$ cat src/rtl/wave_pkg.sv
// Shared types and constants for the waveform viewer capture controller.
package wave_pkg;

  localparam int unsigned COUNT_W = 8;
  localparam int unsigned ADDR_W  = 9;
  localparam int unsigned CFG_W   = 4;

  // Capture FSM encoding
  typedef enum logic [1:0] {
    ARMED     = 2'd0,
    CAPTURING = 2'd1,
    WAIT_SWAP = 2'd2
  } state_t;

  // One-hot width settings
  localparam logic [CFG_W-1:0] W_SEL_1 = 4'b0001;
  localparam logic [CFG_W-1:0] W_SEL_2 = 4'b0010;
  localparam logic [CFG_W-1:0] W_SEL_3 = 4'b0100;
  localparam logic [CFG_W-1:0] W_SEL_4 = 4'b1000;

  // Height/colour code range; zero is never a legal code
  localparam logic [CFG_W-1:0] H_MIN = 4'd1;
  localparam logic [CFG_W-1:0] H_MAX = 4'd15;

endpackage

$ cat src/rtl/wave_cfg_regs.sv
// Pending/active width and height settings; active copies update only on a frame edge.
module wave_cfg_regs
  import wave_pkg::*;
(
  input  logic             clk,
  input  logic             reset,
  input  logic             btn_w,
  input  logic             btn_h,
  input  logic             frame_edge,
  output logic [CFG_W-1:0] w,
  output logic [CFG_W-1:0] h
);

  logic [CFG_W-1:0] pending_w;
  logic [CFG_W-1:0] pending_h;
  logic [CFG_W-1:0] pending_w_nxt;
  logic [CFG_W-1:0] pending_h_nxt;

  // Button-advanced pending values; a coincident frame edge commits these updated values
  always_comb begin
    pending_w_nxt = pending_w;
    pending_h_nxt = pending_h;
    if (btn_w) begin
      pending_w_nxt = {pending_w[CFG_W-2:0], pending_w[CFG_W-1]};
    end
    if (btn_h) begin
      pending_h_nxt = (pending_h == H_MAX) ? H_MIN : pending_h + CFG_W'(1);
    end
  end

  // Pending registers track every press; active registers load between frames only
  always_ff @(posedge clk) begin
    if (reset) begin
      pending_w <= W_SEL_1;
      pending_h <= H_MIN;
      w         <= W_SEL_1;
      h         <= H_MIN;
    end else begin
      pending_w <= pending_w_nxt;
      pending_h <= pending_h_nxt;
      if (frame_edge) begin
        w <= pending_w_nxt;
        h <= pending_h_nxt;
      end
    end
  end

endmodule

$ cat src/rtl/wave_view_ctrl.sv
// Waveform viewer capture controller: fills one half of a double-buffered sample RAM
// while the display reads the other, swapping halves at vertical blanking.
// Define WAVE_TRIGGER_EN to start each capture on a rising zero-crossing instead of free-running.
module wave_view_ctrl
  import wave_pkg::*;
#(
  parameter int unsigned SAMPLE_W = 16
) (
  input  logic                clk,
  input  logic                reset,
  input  logic                new_sample_ready,
  input  logic [SAMPLE_W-1:0] new_sample_in,
  input  logic                wave_display_idle,
  input  logic                btn_w,
  input  logic                btn_h,
  output logic                write_enable,
  output logic [ADDR_W-1:0]   write_address,
  output logic [7:0]          write_sample,
  output logic                read_index,
  output logic [CFG_W-1:0]    w,
  output logic [CFG_W-1:0]    h
);

  state_t             state;
  logic [COUNT_W-1:0] count;
  logic               idle_q;
  logic               frame_edge;
  logic               trigger_ok;
  logic               do_write;
  logic [7:0]         display_sample;
  logic               unused_low_bits;

  assign frame_edge     = wave_display_idle & ~idle_q;
  assign display_sample = {~new_sample_in[SAMPLE_W-1], new_sample_in[SAMPLE_W-2:SAMPLE_W-8]};
  assign unused_low_bits = ^new_sample_in;

`ifdef WAVE_TRIGGER_EN
  logic prev_msb;

  // Sign of the previous strobed sample, tracked in every state
  always_ff @(posedge clk) begin
    if (reset) begin
      prev_msb <= 1'b0;
    end else if (new_sample_ready) begin
      prev_msb <= new_sample_in[SAMPLE_W-1];
    end
  end

  assign trigger_ok = prev_msb & ~new_sample_in[SAMPLE_W-1];
`else
  assign trigger_ok = 1'b1;
`endif

  assign do_write = new_sample_ready &
                    (((state == ARMED) & trigger_ok) | (state == CAPTURING));

  // Registered copy of the blanking flag for edge detection
  always_ff @(posedge clk) begin
    if (reset) begin
      idle_q <= 1'b0;
    end else begin
      idle_q <= wave_display_idle;
    end
  end

  // Capture FSM with registered RAM write port
  always_ff @(posedge clk) begin
    if (reset) begin
      state         <= ARMED;
      count         <= '0;
      read_index    <= 1'b0;
      write_enable  <= 1'b0;
      write_address <= {1'b1, COUNT_W'(0)};
      write_sample  <= 8'd0;
    end else begin
      write_enable <= 1'b0;
      if (do_write) begin
        write_enable  <= 1'b1;
        write_address <= {~read_index, count};
        write_sample  <= display_sample;
        count         <= count + COUNT_W'(1);
      end
      case (state)
        ARMED: begin
          if (do_write) state <= CAPTURING;
        end
        CAPTURING: begin
          if (do_write && (count == {COUNT_W{1'b1}})) state <= WAIT_SWAP;
        end
        WAIT_SWAP: begin
          if (frame_edge) begin
            read_index <= ~read_index;
            state      <= ARMED;
          end
        end
        default: state <= ARMED;
      endcase
    end
  end

  wave_cfg_regs u_cfg (
    .clk        (clk),
    .reset      (reset),
    .btn_w      (btn_w),
    .btn_h      (btn_h),
    .frame_edge (frame_edge),
    .w          (w),
    .h          (h)
  );

endmodule
$ cat config.mk
export PLATFORM = asap7
export DESIGN_NAME = wave_view_ctrl
export DESIGN_NICKNAME = d
export VERILOG_FILES = /design/src/rtl/wave_pkg.sv /design/src/rtl/wave_cfg_regs.sv /design/src/rtl/wave_view_ctrl.sv
export SDC_FILE = /design/constraint.sdc
export NUM_CORES = 1
export LEC_CHECK = 0
export ABC_CLOCK_PERIOD_IN_PS = 500
export BUFFER_PORTS_ARGS = -buffer_cell BUFx4_ASAP7_75t_R
export CAP_MARGIN = 25
export CELL_PAD_IN_SITES_DETAIL_PLACEMENT = 1
export CELL_PAD_IN_SITES_GLOBAL_PLACEMENT = 2
export CORE_MARGIN = 3
export CORE_UTILIZATION = 37
export CORNER = BC
export DETAILED_ROUTE_END_ITERATION = 10
export PLACE_DENSITY = 0.89
export SLEW_MARGIN = 25
export SYNTH_ARGS = -nofsm -noshare
export SYNTH_HDL_FRONTEND = slang
export SYNTH_HIERARCHICAL = 1
export SYNTH_MINIMUM_KEEP_SIZE = 0
export SYNTH_SLANG_ARGS = --single-unit
$ cat constraint.sdc
# times in ps, capacitances in fF
create_clock -name clk -period 500 [get_ports clk]
set_clock_uncertainty 15 [all_clocks]
set_input_delay 25 -clock clk [delete_from_list [all_inputs] [get_ports clk]]
set_output_delay 25 -clock clk [all_outputs]
set_load 2 [all_outputs]
==> run summary, run 1 <==
Total iterations of the first detailed-routing run -> 3
Critical Path End Type -> register
Place WS -> 288 ps
Syn_nets -> 244
Synth Cell Area -> 28.8 µm²
Global Route Usage Sum -> 0.0316
Die Span Y -> 14.8 µm
Area after DPL -> 34.0 µm²
CTS Buf Count -> 5
Initial DRC count -> 27
RSZ-0062 raised after global routing -> false
Final worst slack -> 288 ps
Area contributors post-synth -> DFFHQNx1 47%, NAND2x1 7.6%, INVx1 7.3%, OA211x2 6.9%, AND2x2 3.9%
Crit path kind -> reg -> reg
CTS Sinks -> 46
H-tree Lvls -> 2
Synth Flop Type -> DFFHQNx1
Core area -> 73.7 µm²
Overall Power -> 0.282 mW
Initial core utilization -> 0.391
Vias post-DR -> 1,882
Setup Viol. Count Final -> 0
Crit path time final -> 212 ps
Worst VDD drop -> 1.60 mV
Top-count cell post-synth -> INVx1
Async set-reset flop share out of synthesis -> 0
Synth Area per Inst -> 0.130 µm²
IO Port Bufs -> 40
Pwr Density -> 7840 nW/µm²
DRT Wirelength -> 561 µm
DPL Wire Length -> 408 µm
Global-route congestion overflow total -> 0
WHS -> 5.25 ps
Data arrival time of the worst path -> 229 ps
Util after Layout -> 0.489
Worst-skew pair later-pin latency -> 41 ps
CTS max path bufs -> 2
Layout cell share with drive strength beyond 1 -> 0.394
Per-cell routed wire length -> 1.65 µm
Area Growth Syn to Fin -> 24.9%
Diode count -> 0
Clock slew seen by the registers of the worst setup and hold paths -> 28 ps
Hold Vio Cnt, Final -> 0
Sequential share of the synthesized area -> 0.465
Post-route ant nets -> 0
Synth top area share -> 0.465
Number of synthesis warnings -> 33
Period utilization -> 0.424
Netlist cell types -> 33
Final setup TNS -> 0 ps
Number of global-route vias before repair -> 1,882
Worst-path fanout max -> 43
Die area -> 220 µm²
CTS tree -> done
Gate Count Post-Synth -> 222
Min-Delay Path Class -> in -> reg
Max Transition Viols Final -> 0
IO Count -> 49
First-pass GRT wire length -> 919 µm
Row count -> 31
Number of synthesized register bits -> 46
Largest net degree at the start of global routing -> 44
Fin cells -> 339
Die X -> 14.8 µm
Static leakage -> 21.8 nW
Worst Tran Pin Value -> 146 ps
Placed cell count -> 316
Fmax -> 4720 MHz
Final Wtd Congestion -> 0.504
Worst reg-to-reg setup slack -> 288 ps
Root buffer cell -> BUFx2
Final instance area -> 36.0 µm²
Status -> completed
Top cell type by total area after synthesis -> DFFHQNx1
Max_slew headroom -> 0.543
Residual DRC -> 0
Worst setup SP type -> register
Worst Path Required -> 517 ps
Fin nets -> 299
Routed vias/inst -> 5.55
Top cells by count, synth -> 48 x INVx1, 46 x DFFHQNx1, 25 x NAND2x1, 17 x OA211x2, 13 x AND2x2
Total of max-cap violations -> 0
worst max-delay path, cell delays in order, from the launching register on:
cell and delay [ps]:
DFFHQNx1 53, NAND2x2 42, OR3x4 57, NAND2x1 9, AND3x1 18
registers in the layout (all words and copies together), names as in the netlist:
name             flops
read_index           1
u_cfg/pending_w      4
write_enable         1
count                8
u_cfg/w              4
write_sample         8
u_cfg/h              4
u_cfg/pending_h      4
idle_q               1
state                2
write_address        9
layout by cell type (no fill, tap or decap):
cell type / count
AND2x4: 1
OA21x2: 2
XNOR2x1: 2
OR3x4: 1
AND3x1: 10
DFFHQNx1: 46
AO221x1: 1
NAND2x1: 25
AND2x2: 13
OR5x1: 3
AO32x1: 2
AO31x2: 2
BUFx12: 2
AND4x1: 1
AND5x1: 1
BUFx2: 21
NOR2x1: 10
INVx4: 1
OR3x2: 1
INVx1: 48
OR3x1: 5
AOI211x1: 3
NAND2x2: 1
AO221x2: 1
OAI21x1: 1
BUFx4: 40
AO21x1: 7
OA211x2: 17
XNOR2x2: 2
AO211x2: 1
OR2x2: 3
OR4x1: 3
repair_timing:
| action | in CTS | in global routing |
|---|---|---|
| endpoints found under the hold margin | 22 | 1 |
| gates resized for setup | 0 | 0 |
| setup buffers | 0 | 0 |
| hold buffers | 15 | 1 |
metal layers:
layer,vias up,track usage,part of all wire,routed length (µm)
M7,-,0,0,0
M6,0,0,0,0
M5,0,0.0220,0.078,44
M4,24,0.00961,0.048,27
M3,61,0.0533,0.43,239
M2,979,0.0708,0.45,250
M1,818,-,-,-
cell families (layout without fill, tap and decap cells):
| kind of cell | count (synthesis) | in the layout | synth area share |
|---|---|---|---|
| buf+inv | 57 | 112 | 0.101 |
| xor+xnor | 4 | 4 | 0.0233 |
| simple gates | 78 | 78 | 0.249 |
| compound gates | 37 | 37 | 0.162 |
| flops | 46 | 46 | 0.465 |
area by class of cell:
type | count | area, µm²
tap | 62 | 1.81
multi-input combinational | 119 | 12.5
clock buffer | 7 | 0.831
fill | 509 | 37.7
inverter | 49 | 2.19
sequential | 46 | 13.4
timing repair buffer | 56 | 5.25
final timing paths:
check,from,end,cells after the start
worst max register to register,state[1],count[5],4
worst min register to register,state[1],state[0],1
worst min-delay path,new_sample_in[8],write_sample[0],3
worst max-delay path,state[1],count[5],4
report_power, final:
part / leakage, nW / internal [mW] / switching (mW)
Combinational: 13.8 / 0.0258 / 0.0207
Sequential: 7.31 / 0.146 / 0.00573
Clock: 0.674 / 0.0407 / 0.0434
Total: 21.8 / 0.213 / 0.0698
No activity file was read; power rests on OpenSTA's default activity.
==> inputs of run 2 (changes only) <==
Settings changed: ABC_CLOCK_PERIOD_IN_PS 500 to 220, CORE_UTILIZATION 37 to 35, PLACE_DENSITY 0.89 to 0.85.
Clock period 500 ps to 220 ps, I/O delays scaled along.
==> run 2 against run 1 <==
Compared with the run above:
- critical path depth unchanged
- global-route usage about the same
- sequential power up 130%
- routed wire length up 4.8%
- setup slack worse by 250 ps
- clock power grew 140%
- cell area is 3.9% higher
- flip-flop and latch count unchanged
- total power increased by 130%
- via count rose by 5.2%
- clock-buffer cell count did not move
- critical path type unchanged
- largest power group unchanged
==> run summary, run 2 (synthesis gave the netlist of run 1 again) <==
Status -> completed
Diode count -> 0
Largest registers -> write_address x9, count x8, write_sample x8
Row count -> 32
IO Count -> 49
Worst-skew pair later-pin latency -> 41 ps
Final setup TNS -> 0 ps
Per-cell routed wire length -> 1.64 µm
Core area -> 77.9 µm²
Min-Delay Path Class -> in -> reg
CTS resizes -> 0
Global-route congestion overflow total -> 0
Worst-path fanout max -> 19
Crit path kind -> reg -> reg
DRT Wirelength -> 588 µm
Overall Power -> 0.657 mW
Vias post-DR -> 1,980
Critical path buffers and inverters -> 1
Layout cell share with drive strength beyond 1 -> 0.431
Reg area -> 13.4 µm²
Fin cells -> 359
Setup Viol. Count Final -> 0
Final Wtd Congestion -> 0.505
Largest register FFs -> 9
CTS Buf Count -> 5
Post-route ant nets -> 0
Area Growth Syn to Fin -> 29.7%
Hold Vio Cnt, Final -> 0
CTS max path bufs -> 2
Clock slew seen by the registers of the worst setup and hold paths -> 32 ps
Fin nets -> 316
Initial core utilization -> 0.370
Data arrival time of the worst path -> 203 ps
Pwr Density -> 17,500 nW/µm²
First-pass GRT wire length -> 971 µm
Initial DRC count -> 66
DPL Wire Length -> 426 µm
Max Transition Viols Final -> 0
Die Span Y -> 15.1 µm
Register with the most flip-flops -> write_address
Commonest non-fill, non-tap cell in the layout -> INVx1
RSZ-0062 raised after global routing -> false
Max_slew headroom -> 0.625
Crit-path cells -> NAND2x2 > BUFx3 > NAND2x1 > OA211x2
Worst setup SP type -> register
Total iterations of the first detailed-routing run -> 2
Fmax -> 5590 MHz
Crit path time final -> 179 ps
Largest net degree at the start of global routing -> 28
Total of max-cap violations -> 0
Worst Path Required -> 244 ps
IO Port Bufs -> 40
Worst Tran Pin Value -> 120 ps
Area of the multi-input gates -> 12.5 µm²
Most frequent cells in the layout -> 48 x INVx1, 46 x DFFHQNx1, 40 x BUFx4
Placed cell count -> 320
Die area -> 227 µm²
CTS Sinks -> 46
Root buffer cell -> BUFx2
Worst VDD drop -> 3.21 mV
Die X -> 15.1 µm
Worst reg-to-reg setup slack -> 41 ps
Period utilization -> 0.813
Slowest stage cell, crit path -> DFFHQNx1
Residual DRC -> 0
Fill count -> 537
CTS tree -> done
Static leakage -> 22.6 nW
Critical Path End Type -> register
Global Route Usage Sum -> 0.0320
H-tree Lvls -> 2
Number of global-route vias before repair -> 1,969
Routed vias/inst -> 5.52
Crit-path max cell delay -> 52 ps
Postcts setup bufs -> 0
CP top delay family -> flip-flops
-- run 2: changes by cell type in the layout (fill, tap and decap cells not counted), sizes merged --
cell	previous run	this run
BUF	63	80
INV	49	50
-- run 2: cell type report --
| cell class | count | share of cell area |
|---|---|---|
| Clock buffer | 7 | 0.0222 |
| Sequential cell | 46 | 0.359 |
| Clock inverter | 1 | 0.00195 |
| Multi-Input combinational cell | 119 | 0.335 |
| Tap cell | 64 | 0.0499 |
| Timing Repair Buffer | 73 | 0.174 |
| Inverter | 49 | 0.0585 |
-- run 2: worst paths after layout --
kind	startpoint	end	cells after the start
setup / recovery	state[1]	write_address[1]	4
hold / removal	btn_w	u_cfg/pending_w[2]	5
setup reg to reg	state[1]	write_address[1]	4
hold reg to reg	u_cfg/h[2]	u_cfg/h[2]	2
-- run 2: through the flow --
step | hold slack (ps) | worst slack (ps) | util | instance area, µm²
2_1_floorplan | -7.68 | 54.9 | - | 28.8
3_3_place_gp | 17.2 | 42.0 | 0.440 | 34.2
3_5_place_dp | 17.3 | 39.1 | 0.440 | 34.2
4_1_cts | 0.574 | 42.2 | 0.479 | 37.3
5_1_grt | 0.146 | 33.7 | 0.480 | 37.4
6_report | 1.99 | 41.1 | 0.480 | 37.4
-- run 2: tightest hold or removal path, cell delays in order --
cell    delay [ps]
BUFx2           10
BUFx4           17
AND2x2          14
AO21x1          12
NOR2x1           7
-- run 2: where the power goes --
group,leakage (nW),internal (mW),switching (mW)
sequential,7.31,0.332,0.0132
combinational,14.6,0.0631,0.0489
clock,0.723,0.0954,0.104
-- run 2: what timing repair did --
action / in CTS / in global routing
setup endpoints to repair: 0 / 0
endpoints found under the hold margin: 33 / 1
hold buffers: 30 / 1
-- run 2: metal layers --
layer	share of wire	track usage	vias up	wire, µm
M1	-	-	854	-
M2	0.44	0.0722	1037	259
M3	0.44	0.0579	60	259
M4	0.053	0.00931	29	31
M5	0.061	0.0168	0	36
M6	0	0	0	0
M7	0	0	-	0
==> inputs of run 3 (changes only) <==
Settings changed: ABC_CLOCK_PERIOD_IN_PS 220 to 165.
Clock period 220 ps to 165 ps, I/O delays scaled along.
==> run 3 against run 2 <==
Compared with the run above:
- fmax increased by 11%
- flip-flop and latch count unchanged
- clock-buffer cell count up 1
==> run summary, run 3 (synthesis gave the netlist of run 1 again) <==
Beginning of the critical path -> state[1]
Commonest non-fill, non-tap cell in the layout -> INVx1
Largest register FFs -> 9
Die Span Y -> 15.1 µm
Total iterations of the first detailed-routing run -> 3
Setup Viol. Count Final -> 0
Crit-path max cell delay -> 53 ps
Crit-path cells -> NAND2x2 > BUFx6f > XNOR2x2 > AND2x2
Number of global-route vias before repair -> 2,129
Global-route congestion overflow total -> 0
R2R depth -> 4
Global Route Usage Sum -> 0.0333
Row count -> 32
DRT Wirelength -> 609 µm
Vias post-DR -> 2,050
Total of max-cap violations -> 0
Crit path kind -> reg -> reg
Per-cell routed wire length -> 1.62 µm
Clock slew seen by the registers of the worst setup and hold paths -> 31 ps
Worst-path fanout max -> 18
CP top delay family -> flip-flops
CTS Buf Count -> 5
Slowest stage cell, crit path -> DFFHQNx2
RSZ-0062 raised after global routing -> false
Register with the most flip-flops -> write_address
Critical Path End Type -> register
Fill count -> 538
Largest net degree at the start of global routing -> 28
Max Transition Viols Final -> 0
Die X -> 15.1 µm
H-tree Lvls -> 2
Period utilization -> 0.974
Routed vias/inst -> 5.44
Data arrival time of the worst path -> 178 ps
Layout cell share with drive strength beyond 1 -> 0.466
Largest registers -> write_address x9, count x8, write_sample x8
Final Wtd Congestion -> 0.521
Initial DRC count -> 43
CTS max path bufs -> 2
Overall Power -> 0.859 mW
Fin nets -> 334
Core area -> 77.9 µm²
Critical R2R Capture -> count[0]
Worst reg-to-reg setup slack -> 4 ps
CTS Sinks -> 46
Pwr Density -> 22,100 nW/µm²
Final setup TNS -> 0 ps
Most frequent cells in the layout -> 48 x INVx1, 45 x DFFHQNx1, 43 x BUFx2
Reg area -> 13.4 µm²
Min-Delay Path Class -> in -> reg
Final instance area -> 38.9 µm²
Worst-skew pair later-pin latency -> 41 ps
Worst setup SP type -> register
Place WS -> 1.71 ps
Fmax -> 6230 MHz
Residual DRC -> 0
Hold Vio Cnt, Final -> 0
Worst Tran Pin Value -> 47.2 ps
Crit path time final -> 161 ps
DPL Wire Length -> 443 µm
Root buffer cell -> BUFx2
Worst VDD drop -> 4.13 mV
Area Growth Syn to Fin -> 34.9%
Final worst slack -> 4.37 ps
Diode count -> 0
CTS tree -> done
Critical path depth -> 4
Area after DPL -> 35.3 µm²
Initial core utilization -> 0.370
IO Count -> 49
Max_slew headroom -> 0.852
Util after Layout -> 0.499
IO Port Bufs -> 40
First-pass GRT wire length -> 1.00 mm
Status -> completed
Area of the multi-input gates -> 12.5 µm²
Worst r2r src -> state[1]
Static leakage -> 24.2 nW
Worst Setup EP -> count[0]
Critical path buffers and inverters -> 1
Post-route ant nets -> 0
Worst Path Required -> 182 ps
Die area -> 227 µm²
==> run 3: cell types whose count changed in the layout (fill, tap and decap cells not counted) <==
cell / previous run / this run
BUFx12: 2 / 1
BUFx2: 36 / 43
BUFx3: 2 / 12
BUFx4f: 0 / 1
BUFx6f: 0 / 2
DFFHQNx1: 46 / 45
DFFHQNx2: 0 / 1
INVx3: 1 / 0
==> run 3: cell type report <==
class,instances,area share
clock buffers,8,0.0202
well taps,64,0.0480
multi-input cells,119,0.322
flip-flops and latches,46,0.345
repair buffers,91,0.209
inverters,49,0.0562
==> run 3: per-layer routing <==
metal  track usage  vias up  routed length (µm)
M1               -      890                   -
M2          0.0708     1065                 261
M3          0.0632       71                 270
M4          0.0102       24                  34
M5          0.0182        0                  43
M6               0        0                   0
M7               0        -                   0
==> run 3: through the flow <==
| step | cells | hold WS [ps] |
|---|---|---|
| after global placement | 331 | 12.6 |
| after CTS | 376 | 0.405 |
| final | 377 | 1.65 |
| after floorplan | 222 | -10.4 |
| after detailed placement | 331 | 12.7 |
| after global routing | 377 | 0.00334 |
==> run 3: worst min-delay path, cell delays in order <==
cell,delay [ps]
BUFx2,10
BUFx4,16
BUFx2,12
INVx1,4
OA211x2,21
==> run 3: what timing repair did <==
item,CTS,global route
endpoints found under the hold margin,30,0
hold buffers,37,0
gates resized for setup,0,1
setup endpoints to repair,0,1
setup buffers,0,1
==> run 3: worst min path at each step <==
stage                       from              end  slack (ps)  cells after the start
6_report       new_sample_in[15]  write_sample[7]           2                      5
5_1_grt        new_sample_in[15]  write_sample[7]       0.003                      5
2_1_floorplan              reset         state[1]         -10                      1
4_1_cts        new_sample_in[15]  write_sample[7]         0.4                      5
3_3_place_gp               reset         state[1]          13                      2
3_5_place_dp               reset         state[1]          13                      2
==> run 3: power breakdown <==
| group | switching (mW) | total [mW] | internal, mW |
|---|---|---|---|
| Combinational | 0.0693 | 0.162 | 0.0925 |
| Sequential | 0.0156 | 0.458 | 0.443 |
| Clock | 0.134 | 0.238 | 0.104 |
| Total | 0.219 | 0.859 | 0.640 |
